File: src/rtl/config_register_bank.sv
// ---------------------------------------------------------------------------
// config_register_bank
//   Double-buffered configuration register bank. Register 0 is a control
//   register whose bit 0 drives a CONFIG -> COMMIT -> OPERATE handshake.
//   Registers 1..NUM_REGS-1 each have a shadow copy (written in CONFIG) and an
//   active copy (loaded from the shadow copy in the single COMMIT cycle).
//
// Ports
//   clk          : clock, rising edge
//   rst          : synchronous active-high reset
//   wen          : write request
//   waddr        : write address
//   data_in      : write data
//   ren          : read request
//   raddr        : read address
//   rdata        : registered read data, held while rvalid=0
//   rvalid       : one-cycle pulse, read data valid
//   mode         : 0 = config, 1 = operate
//   cfg_out      : active registers flattened; slice 0 is {zeros, mode}
//   commit_pulse : high for exactly the COMMIT cycle
//   wr_err       : one-cycle pulse after a rejected write
// ---------------------------------------------------------------------------
module config_register_bank #(
    parameter int DATA_W   = 32,
    parameter int NUM_REGS = 4,
    parameter int ADDR_W   = 2
) (
    input  logic                       clk,
    input  logic                       rst,
    input  logic                       wen,
    input  logic [ADDR_W-1:0]          waddr,
    input  logic [DATA_W-1:0]          data_in,
    input  logic                       ren,
    input  logic [ADDR_W-1:0]          raddr,
    output logic [DATA_W-1:0]          rdata,
    output logic                       rvalid,
    output logic                       mode,
    output logic [NUM_REGS*DATA_W-1:0] cfg_out,
    output logic                       commit_pulse,
    output logic                       wr_err
);

    typedef enum logic [1:0] {
        ST_CONFIG  = 2'd0,
        ST_COMMIT  = 2'd1,
        ST_OPERATE = 2'd2
    } state_t;

    localparam logic [ADDR_W:0] LP_NUM_REGS = (ADDR_W+1)'(NUM_REGS);

    state_t              r_state;
    state_t              w_state_nxt;
    logic [DATA_W-1:0]   r_shadow [1:NUM_REGS-1];
    logic [DATA_W-1:0]   r_active [1:NUM_REGS-1];
    logic [DATA_W-1:0]   r_rdata;
    logic                r_rvalid;
    logic                r_commit_pulse;
    logic                r_wr_err;

    logic                w_mode;
    logic                w_waddr_oor;
    logic                w_wr_ctrl;
    logic                w_shadow_we;
    logic                w_wr_reject;
    logic [DATA_W-1:0]   w_rd_val;

    assign w_mode      = (r_state == ST_OPERATE);
    assign w_waddr_oor = ({1'b0, waddr} >= LP_NUM_REGS);
    // Control register write: only bit 0 carries meaning.
    assign w_wr_ctrl   = wen && (waddr == '0);
    assign w_shadow_we = wen && !w_waddr_oor && (waddr != '0) && (r_state == ST_CONFIG);
    assign w_wr_reject = wen && (w_waddr_oor
                                 || (r_state == ST_COMMIT)
                                 || ((r_state == ST_OPERATE) && (waddr != '0)));

    // Next-state logic for the commit handshake.
    always_comb begin
        w_state_nxt = r_state;
        case (r_state)
            ST_CONFIG:  if (w_wr_ctrl && data_in[0])  w_state_nxt = ST_COMMIT;
            ST_COMMIT:                                w_state_nxt = ST_OPERATE;
            ST_OPERATE: if (w_wr_ctrl && !data_in[0]) w_state_nxt = ST_CONFIG;
            default:                                  w_state_nxt = ST_CONFIG;
        endcase
    end

    // Read mux sees pre-edge contents, so a same-cycle write is not visible.
    always_comb begin
        w_rd_val = '0;
        if (raddr == '0) begin
            w_rd_val = {{(DATA_W-1){1'b0}}, w_mode};
        end
        for (int i = 1; i < NUM_REGS; i++) begin
            if (raddr == ADDR_W'(i)) begin
                w_rd_val = r_active[i];
            end
        end
    end

    always_ff @(posedge clk) begin
        if (rst) begin
            r_state        <= ST_CONFIG;
            r_rdata        <= '0;
            r_rvalid       <= 1'b0;
            r_commit_pulse <= 1'b0;
            r_wr_err       <= 1'b0;
            for (int i = 1; i < NUM_REGS; i++) begin
                r_shadow[i] <= '0;
                r_active[i] <= '0;
            end
        end else begin
            r_state        <= w_state_nxt;
            r_commit_pulse <= (w_state_nxt == ST_COMMIT);
            r_wr_err       <= w_wr_reject;
            r_rvalid       <= ren;
            if (ren) begin
                r_rdata <= w_rd_val;
            end
            for (int i = 1; i < NUM_REGS; i++) begin
                if (w_shadow_we && (waddr == ADDR_W'(i))) begin
                    r_shadow[i] <= data_in;
                end
                if (r_state == ST_COMMIT) begin
                    r_active[i] <= r_shadow[i];
                end
            end
        end
    end

    assign rdata        = r_rdata;
    assign rvalid       = r_rvalid;
    assign mode         = w_mode;
    assign commit_pulse = r_commit_pulse;
    assign wr_err       = r_wr_err;

    assign cfg_out[DATA_W-1:0] = {{(DATA_W-1){1'b0}}, w_mode};
    for (genvar g = 1; g < NUM_REGS; g++) begin : g_cfg
        assign cfg_out[g*DATA_W +: DATA_W] = r_active[g];
    end

endmodule

File: config.mk
export PLATFORM = ihp-sg13g2
export DESIGN_NAME = config_register_bank
export DESIGN_NICKNAME = d
export VERILOG_FILES = /design/src/rtl/config_register_bank.sv
export SDC_FILE = /design/constraint.sdc
export NUM_CORES = 1
export LEC_CHECK = 0
export BUFFER_PORTS_ARGS = -buffer_cell sg13g2_buf_2
export CORE_MARGIN = 20
export CORE_UTILIZATION = 40
export DETAILED_ROUTE_END_ITERATION = 10
export PLACE_DENSITY = 0.69
export SLEW_MARGIN = 25
export SYNTH_ARGS = -nofsm -noshare
export SYNTH_HDL_FRONTEND = slang
export SYNTH_SLANG_ARGS = --single-unit
File: constraint.sdc
create_clock -name clk -period 1.1 [get_ports clk]
set_clock_uncertainty 0.05 [all_clocks]
set_input_delay 0.165 -clock clk [delete_from_list [all_inputs] [get_ports clk]]
set_output_delay 0.165 -clock clk [all_outputs]
set_load 0.02 [all_outputs]
==> flow_summary.ini, run 1 <==
[global_routing]
grt_pass1_vias = 7896
gr-max-usage-layer = Metal2
use_metal2_pct = 20.4
grt_pass1_wl_um = 59100
grt_max_degree = 9
grt_usage_pct = 8.07
antenna_found_initial = 0
grt_overflow = 0
metal3_usage_pct = 12.6
use_metal4_pct = 0.183

[final_layout]
diodes = 0
areaGrowthSynthToFinish_pct = 35.1
layout.nets = 1470
layout_common_cells = tiehi (228), dfrbpq_1 (227), buf_2 (197)
drive_above_1_share_pct = 20.6
stdcell_area_um2 = 24500
final_common_cell = tiehi
nFillCells = 2345

[synthesis]
yosysSeqAreaShare_pct = 61.7
ys_ff_latch = 228
synth_top_area_share_pct = 61.7
synth.cell_area_um2 = 18100
post-synth-top-area-cell = dfrbpq_1
yosysUniqueCellTypes = 28
postSynthAreaPerCell_um2 = 20.1
syn-instance-count = 899
synth.area.top_cells = dfrbpq_1 (62%), mux2_1 (9.5%), a22oi_1 (7.3%)
yosys_warnings = 3

[setup_path]
r2r-end = r_shadow[0][86]$_SDFFCE_PN0P_
worstPathMaxFanout = 8
reg2reg_from = r_state[0]$_SDFF_PP0_
crit_type = register to register
reg2reg_slack_ps = -9
r2r_cells = 6
cp-end-kind = register
crit_buf_inv = 2
cp_slowest_cell = dfrbpq_2
critPathArrivalTime_ps = 1230
path_cells = or2_1 > nor2_2 > nand3_1 > buf_8 > buf_16 > mux2_1
critical-path-top-delay-family = simple AND/OR/NAND/NOR gates
worst_ep_required_time_ps = 1220
critPathMaxStageDelay_ps = 190
critPathLaunchType = register

[power_and_ir_drop]
seqPwrFrac_pct = 58.3
ir_drop_mv = 13.3
swShare_pct = 15.6
p_switching_mw = 3.09
p_int_mw = 16.7
clockPowerShare_pct = 37.0
power_density_nw_per_um2 = 809
combPwrFrac_pct = 4.8
power.total_mw = 19.8
power.leakage_nw = 1400

[route]
avgRoutedWirePerCell_um = 27.8
dr.first_iter.drc_count = 383
wl_um = 39800
drtPass1Iterations = 4
ant_nets = 0
vias = 7470
vias_per_cell = 5.22
drc = 0

[timing]
max_freq_mhz = 902
slew_headroom_pct = 91.6
min_period_ps = 1110
timing.final.ws_setup_ps = -8.77
finalSetupViolations = 7
slew_violations = 0
rsz0062_at_grt = true
hold_violations = 0
timing.final.crit_share_pct = 101
fanout_violations = 0
max_slew.worst_pin.slew_ps = 210

[floorplan]
io_pins = 204
fp-row-count = 55
fp.dieW_um = 253
die_h_um = 253
initial_core_util_pct = 41.0
dieArea_um2 = 63900
core_um2 = 44100
n_tap_cell = 0

[cts]
cts_htree_levels = 3
clk_pin_slew_ps = 30
insertion_delay_ps = 290
cts_made_buffers = 38
cts_tree = built
cts_root_buf = buf_8
cts_buffer_depth = 3
numClockSinks = 228

[run_status]
violations = setup timing
status = complete, but fails checks

[placement]
dpl_cell_area_um2 = 21900
routabilityCongestion = 0.556
port-buffer-count = 172
hpwl_um = 31200

[job]
drv_cap = 0

[min_path]
hold_end = r_shadow[0][122]$_SDFFCE_PN0P_
hold_path_class = input port to register
hold_start = data_in[26]
hold_depth = 3
==> layer usage <==
metal / part of all wire [%] / wire length [µm] / up-vias
Metal2: 55 / 22100 / 3351
Metal4: 2.0 / 798 / 2
Metal1: - / - / 4021
Metal3: 43 / 17000 / 96
Metal5: 0.0075 / 3 / -
==> Yosys cell counts (all sizes together) <==
cell type,instances
a21oi,28
tielo,1
a22oi,121
and2,1
nand2b,3
nand3,2
tiehi,1
nor2b,67
a221oi,6
mux4,1
nand3b,1
nor2,11
o21ai,63
nand2,65
mux2,95
and3,1
dfrbpq,228
nor4,1
buf,102
or2,1
inv,100
==> state kept, by name (all words and copies together), names as in the netlist <==
name,count
r_active,96
r_shadow,96
r_state,2
rvalid,1
rdata,32
wr_err,1
==> final cells by class <==
cell class | instances | area [µm²] | area share, %
clock inverter | 1 | 10.9 | 0.0445
inverter | 100 | 546 | 2.23
multi-input combinational | 467 | 5290 | 21.6
clock buffer | 41 | 1660 | 6.80
sequential | 228 | 11200 | 45.7
tie | 259 | 1880 | 7.69
timing repair buffer | 336 | 3890 | 15.9
==> worst reg2reg max path: cells and delay by family, from the launching register on <==
kind | cells | stage delay (ps)
buf+inv | 2 | 250
flops | 1 | 190
simple gates | 3 | 360
mux | 1 | 140
==> repair_timing <==
action	4_1_cts	5_1_grt
setup buffers	5	5
endpoints found under the hold margin	26	0
endpoints found under the setup margin	71	161
hold buffers	26	0
pin swaps	5	4
resized for setup	9	39
==> worst max path at each step <==
stage / from / to / depth (start not counted)
after floorplan: r_state[0]$_SDFF_PP0_ / r_shadow[0][89]$_SDFFCE_PN0P_ / 6
after global placement: rst / r_shadow[0][49]$_SDFFCE_PN0P_ / 7
after detailed placement: rst / r_shadow[0][124]$_SDFFCE_PN0P_ / 7
after CTS: r_state[0]$_SDFF_PP0_ / r_shadow[0][86]$_SDFFCE_PN0P_ / 6
after global routing: r_state[0]$_SDFF_PP0_ / r_shadow[0][45]$_SDFFCE_PN0P_ / 6
final: r_state[0]$_SDFF_PP0_ / r_shadow[0][86]$_SDFFCE_PN0P_ / 6
==> stage by stage <==
step,setup slack [ps],hold slack (ps),cells,setup TNS (ps),utilization (%)
2_1_floorplan,85.8,205,1156,0,-
3_3_place_gp,-51.2,233,1355,-1120,49.5
3_5_place_dp,-77.5,236,1355,-3570,49.5
4_1_cts,-1.49,1.29,1428,-1.49,54.6
5_1_grt,-87.7,5.35,1432,-3770,55.4
6_report,-8.77,18.6,1432,-23.7,55.4
==> power groups by stage <==
stage	sequential (mW)	combinational (mW)	clock, mW
3_5_place_dp	11.6	0.820	0
5_1_grt	11.5	1.04	7.69
3_3_place_gp	11.6	0.808	0
2_1_floorplan	11.6	0.509	0
4_1_cts	11.5	0.895	7.39
6_report	11.5	0.947	7.31
==> kinds of logic after synthesis <==
group	synth area share (%)
flops	61.7
compound gates	12.3
buf+inv	9.07
simple gates	7.07
mux	9.74
other cells	0.0802
Power figures use the tool's default switching activity.
==> run 2, diff against run 1 <==
--- a/config.mk
+++ b/config.mk
@@ -5,9 +5,11 @@
 export SDC_FILE = /design/constraint.sdc
 export NUM_CORES = 1
 export LEC_CHECK = 0
+export ABC_AREA = 1
 export BUFFER_PORTS_ARGS = -buffer_cell sg13g2_buf_2
 export CORE_MARGIN = 20
 export CORE_UTILIZATION = 40
+export CTS_CLUSTER_DIAMETER = 100
 export DETAILED_ROUTE_END_ITERATION = 10
 export PLACE_DENSITY = 0.69
 export SLEW_MARGIN = 25
==> flow_summary.ini, run 2 <==
[run_status]
status = complete, no violations

[route]
dr.first_iter.drc_count = 434
wl_metal4_um = 982
ant_nets = 0
avgRoutedWirePerCell_um = 25.8
drtPass1Iterations = 5
wl_um = 43500
vias = 8837
metal2_length_um = 24000
wl_metal3_um = 18500
vias_per_cell = 5.24
drc = 0

[synthesis]
yosysSeqAreaShare_pct = 59.5
synth.area.top_cells = dfrbpq_1 (59%), o21ai_1 (9.3%), nand2_1 (7.7%)
muxShareOfSynthArea_pct = 0
synth_top_area_share_pct = 59.5
post-synth-top-area-cell = dfrbpq_1
yosysMostFrequentCell = dfrbpq_1
postSynthAreaPerCell_um2 = 16.3
synth_compound_area_share_pct = 9.42
syn-instance-count = 1152
yosys_warnings = 3
yosys-top-cells-count = dfrbpq_1 (228), nand2_1 (198), o21ai_1 (193)
ys_ff_latch = 228
synth_comb_area_leader = simple AND/OR/NAND/NOR gates
yosys.area_share.simple_pct = 20.6
synthXorXnorAreaFrac_pct = 0
synthFlopType = dfrbpq_1
yosysUniqueCellTypes = 23
synth.cell_area_um2 = 18800

[floorplan]
fp-row-count = 56
core_um2 = 45800
die_h_um = 257
dieArea_um2 = 65900
n_tap_cell = 0
fp.dieW_um = 257
initial_core_util_pct = 41.0
io_pins = 204

[timing]
finalSetupViolations = 0
hold_violations = 0
timing.final.ws_setup_ps = 42.5
timing.final.crit_share_pct = 96.1
fanout_violations = 0
max_slew.worst_pin.slew_ps = 192
slew_violations = 0
rsz0062_at_grt = true
hold_ws_ps = 19.5
slew_headroom_pct = 92.3
max_freq_mhz = 946
min_period_ps = 1060

[job]
drv_cap = 0

[cts]
insertion_delay_ps = 290
cts_made_buffers = 38
cts_root_buf = buf_8
cts_buffer_depth = 3
clk_pin_slew_ps = 30
numClockSinks = 228
cts_htree_levels = 3
cts_tree = built

[power_and_ir_drop]
power_density_nw_per_um2 = 788
power.leakage_nw = 1450
ir_drop_mv = 12.9

[setup_path]
cp-end-kind = output pin
critPathArrivalTime_ps = 840
critPathLaunchType = register
worstPathMaxFanout = 4
r2r_cells = 7
crit_end = cfg_out[0]
reg2reg_from = r_state[1]$_SDFF_PP0_
worst_ep_required_time_ps = 880
worstSetupStartpoint = r_state[0]$_SDFF_PP0_
reg2reg_slack_ps = 50
r2r-end = r_shadow[0][117]$_SDFFCE_PN0P_
crit_type = register to output pin

[global_routing]
grt_max_degree = 9
grt_pass1_wl_um = 64900
gr-max-usage-layer = Metal2
use_metal2_pct = 22.0
use_metal4_pct = 0.106
grt_usage_pct = 8.58
antenna_found_initial = 0
metal3_usage_pct = 13.2
grt_overflow = 0
grt_pass1_vias = 9104

[final_layout]
nFillCells = 2537
layout.nets = 1724
diodes = 0
utilization_pct = 55.0
areaGrowthSynthToFinish_pct = 34.3
layout_common_cells = tiehi (228), dfrbpq_1 (226), buf_2 (209)
stdcell_area_um2 = 25200
final_common_cell = tiehi
drive_above_1_share_pct = 20.3

[min_path]
hold_path_class = input port to register

[placement]
place_ws_ps = -167
routabilityCongestion = 0.504
hpwl_um = 34500
port-buffer-count = 172
dpl_cell_area_um2 = 22800
==> run 2: timing repair <==
item | in CTS | in global routing
setup buffers | 2 | 11
pin swaps | 2 | 14
endpoints found under the hold margin | 16 | 3
gates resized for setup | 6 | 49
endpoints found under the setup margin | 79 | 171
hold buffers | 13 | 3
==> run 2: power breakdown <==
| group | total [mW] | switching [mW] | internal, mW |
|---|---|---|---|
| sequential | 11.5 | 0.0678 | 11.5 |
| clock | 7.30 | 2.47 | 4.83 |
| combinational | 1.04 | 0.654 | 0.385 |
| total | 19.9 | 3.19 | 16.7 |
==> run 2: logic make-up after synthesis <==
| group | count (synthesis) |
|---|---|
| AOI/OAI and AO/OA | 195 |
| buffers and inverters | 255 |
| other | 2 |
| and+or+nand+nor | 472 |
| DFF | 228 |
==> run 2: cell type report <==
type	instances	area [µm²]	share of cell area (%)
clock inverter	1	10.9	0.0432
timing repair buffer	353	4020	15.9
multi-input combinational	667	5700	22.6
clock buffer	41	1660	6.60
tie	259	1880	7.46
inverter	137	775	3.07
sequential	228	11200	44.3
==> run 2: worst max-delay path: stages (launching register included) <==
cell and delay [ps]:
dfrbpq_2 180, buf_2 90, nor2_2 150, buf_8 130
==> run 2: routing by layer <==
| layer | vias up | share of wire (%) |
|---|---|---|
| Metal5 | - | 0 |
| Metal4 | 0 | 2.3 |
| Metal3 | 150 | 43 |
| Metal2 | 3970 | 55 |
| Metal1 | 4717 | - |
==> run 2: worst min path at each step <==
stage | from | end | slack [ps] | cells after the start
global route | data_in[6] | r_shadow[0][38]$_SDFFCE_PN0P_ | 0.9 | 3
global placement | r_shadow[0][109]$_SDFFCE_PN0P_ | r_active[0][109]$_SDFFCE_PN0P_ | 220 | 2
finish | data_in[20] | r_shadow[0][84]$_SDFFCE_PN0P_ | 20 | 3
CTS | data_in[7] | r_shadow[0][71]$_SDFFCE_PN0P_ | 0.9 | 3
detailed placement | r_shadow[0][63]$_SDFFCE_PN0P_ | r_active[0][63]$_SDFFCE_PN0P_ | 230 | 2
floorplan | data_in[1] | r_shadow[0][65]$_SDFFCE_PN0P_ | 210 | 2
==> run 2: per-stage QoR <==
| stage | instances | total power, mW | setup TNS (ps) |
|---|---|---|---|
| after CTS | 1672 | 19.9 | -29.0 |
| final | 1686 | 19.9 | 0 |
| after detailed placement | 1615 | 12.6 | -2440 |
| after global routing | 1686 | 20.3 | -51.2 |
| after floorplan | 1409 | 12.2 | 0 |
| after global placement | 1612 | 12.5 | -212 |
==> run 3, diff against run 2 <==
--- a/config.mk
+++ b/config.mk
@@ -6,12 +6,14 @@
 export NUM_CORES = 1
 export LEC_CHECK = 0
 export ABC_AREA = 1
-export BUFFER_PORTS_ARGS = -buffer_cell sg13g2_buf_2
+export CORE_ASPECT_RATIO = 1.1
 export CORE_MARGIN = 20
 export CORE_UTILIZATION = 40
 export CTS_CLUSTER_DIAMETER = 100
 export DETAILED_ROUTE_END_ITERATION = 10
-export PLACE_DENSITY = 0.69
+export DONT_BUFFER_PORTS = 1
+export GPL_TIMING_DRIVEN = 0
+export PLACE_DENSITY = 0.64
 export SLEW_MARGIN = 25
 export SYNTH_ARGS = -nofsm -noshare
 export SYNTH_HDL_FRONTEND = slang
==> flow_summary.ini, run 3 (same netlist as run 2, synthesis figures left out) <==
[run_status]
status = complete, but fails checks
violations = setup timing

[route]
ant_nets = 0
vias_per_cell = 5.58
top_layer_used = Metal5
metal2_length_um = 26300
vias = 8896
dr.first_iter.drc_count = 499
wl_metal3_um = 22600
drc = 0
wl_metal4_um = 2500
avgRoutedWirePerCell_um = 32.3
drtPass1Iterations = 5
wl_um = 51400

[setup_path]
critPathMaxStageDelay_ps = 210
cp_slowest_cell = buf_1
worstPathMaxFanout = 8
crit_type = input port to register
worst_ep_required_time_ps = 1210
critical-path-top-delay-family = buffers and inverters
path_common_cell = buf_16
path_cells = buf_4 > inv_8 > buf_1 > nand2_2 > nor2_2 > buf_8 > buf_16 > buf_16 > buf_16 > nand4_1 > nand2_1
critPathArrivalTime_ps = 1280
cp-end-kind = register
critPathLaunchType = input port
crit_buf_inv = 7

[floorplan]
n_tap_cell = 0
fp-row-count = 59
initial_core_util_pct = 40.8
io_pins = 204
dieArea_um2 = 65900
die_h_um = 267
core_um2 = 46000
fp.dieW_um = 247

[placement]
hpwl_um = 40200
routabilityCongestion = 0.526
port-buffer-count = 0

[timing]
timing.final.ws_setup_ps = -72.3
timing.final.crit_share_pct = 107
slew_headroom_pct = 88.8
finalSetupViolations = 117
fanout_violations = 0
slew_violations = 0
max_freq_mhz = 853
hold_violations = 0
max_slew.worst_pin.slew_ps = 280
min_period_ps = 1170
hold_ws_ps = 41.7
rsz0062_at_grt = true

[cts]
cts_tree = built
insertion_delay_ps = 290
clk_pin_slew_ps = 20
numClockSinks = 228
cts_htree_levels = 3
cts_buffer_depth = 3
cts_made_buffers = 38
cts_root_buf = buf_8

[job]
drv_cap = 0

[final_layout]
layout_common_cells = tiehi (228), dfrbpq_1 (226), o21ai_1 (193)
utilization_pct = 55.3
diodes = 0
drive_above_1_share_pct = 13.6
final_common_cell = tiehi
layout.nets = 1631
areaGrowthSynthToFinish_pct = 35.6

[power_and_ir_drop]
power.leakage_nw = 1460
ir_drop_mv = 14.0
power_density_nw_per_um2 = 790

[global_routing]
grt_overflow = 0
grt_pass1_wl_um = 72200
grt_usage_pct = 9.93
antenna_found_initial = 0
grt_pass1_vias = 8938
grt_max_degree = 9

[min_path]
hold_path_class = input port to register
==> run 3: changes by cell type in the layout (fill, tap and decap cells not counted), sizes merged <==
cell         change
dlygate4sd3     +19
buf            -112
==> run 3: routing by layer <==
metal	track usage, %	vias to the layer above
Metal2	24.4	4085
Metal4	0.334	2
Metal3	15.9	274
Metal5	0	-
Metal1	-	4535
==> run 3: repair_timing <==
item | CTS | global route
resized for setup | 185 | 54
cloned | 0 | 0
endpoints found under the hold margin | 100 | 1
endpoints found under the setup margin | 197 | 189
hold buffers | 34 | 1
pin swaps | 19 | 50
setup buffers | 16 | 17
==> run 3: layout make-up <==
type                       instances  area, µm²
fill                            2505      20600
sequential                       228      11200
multi-input combinational        667       5790
timing repair buffer             144       2540
tie                              259       1880
clock buffer                      41       1660
buffer                           116       1630
inverter                         137        782
clock inverter                     1       10.9
==> run 3: tightest hold or removal path, delay by kind of cell <==
| family | cells | cell delay, ps |
|---|---|---|
| AO/OA/AOI/OAI | 2 | 150 |
| buffers and inverters | 1 | 30 |
==> run 3: path summary, 6_finish.rpt <==
path                                        from                        endpoint  slack, ps  cells past startpoint
setup / recovery                             rst   r_shadow[0][62]$_SDFFCE_PN0P_        -70                     11
hold / removal                               wen           r_state[1]$_SDFF_PP0_         40                      3
setup reg to reg           r_state[0]$_SDFF_PP0_  r_active[0][123]$_SDFFCE_PN0P_        -70                     11
hold reg to reg   r_shadow[0][108]$_SDFFCE_PN0P_  r_active[0][108]$_SDFFCE_PN0P_        230                      2
==> run 3: metrics by stage <==
stage | cell area (µm²) | setup slack, ps | power [mW] | setup TNS, ps | std cells
after floorplan | 20600 | 117 | 12.2 | 0 | 1409
after global placement | 20600 | -263 | 12.4 | -15380 | 1409
after detailed placement | 21200 | -714 | 12.5 | -92270 | 1488
after CTS | 24800 | -77.6 | 20.0 | -3860 | 1579
after global routing | 25500 | -140 | 20.6 | -12870 | 1593
final | 25500 | -72.3 | 20.1 | -3180 | 1593
==> run 3: power breakdown <==
group,switching [mW],internal (mW)
combinational,0.708,0.513
sequential,0.117,11.5
clock,2.49,4.83
total,3.32,16.8
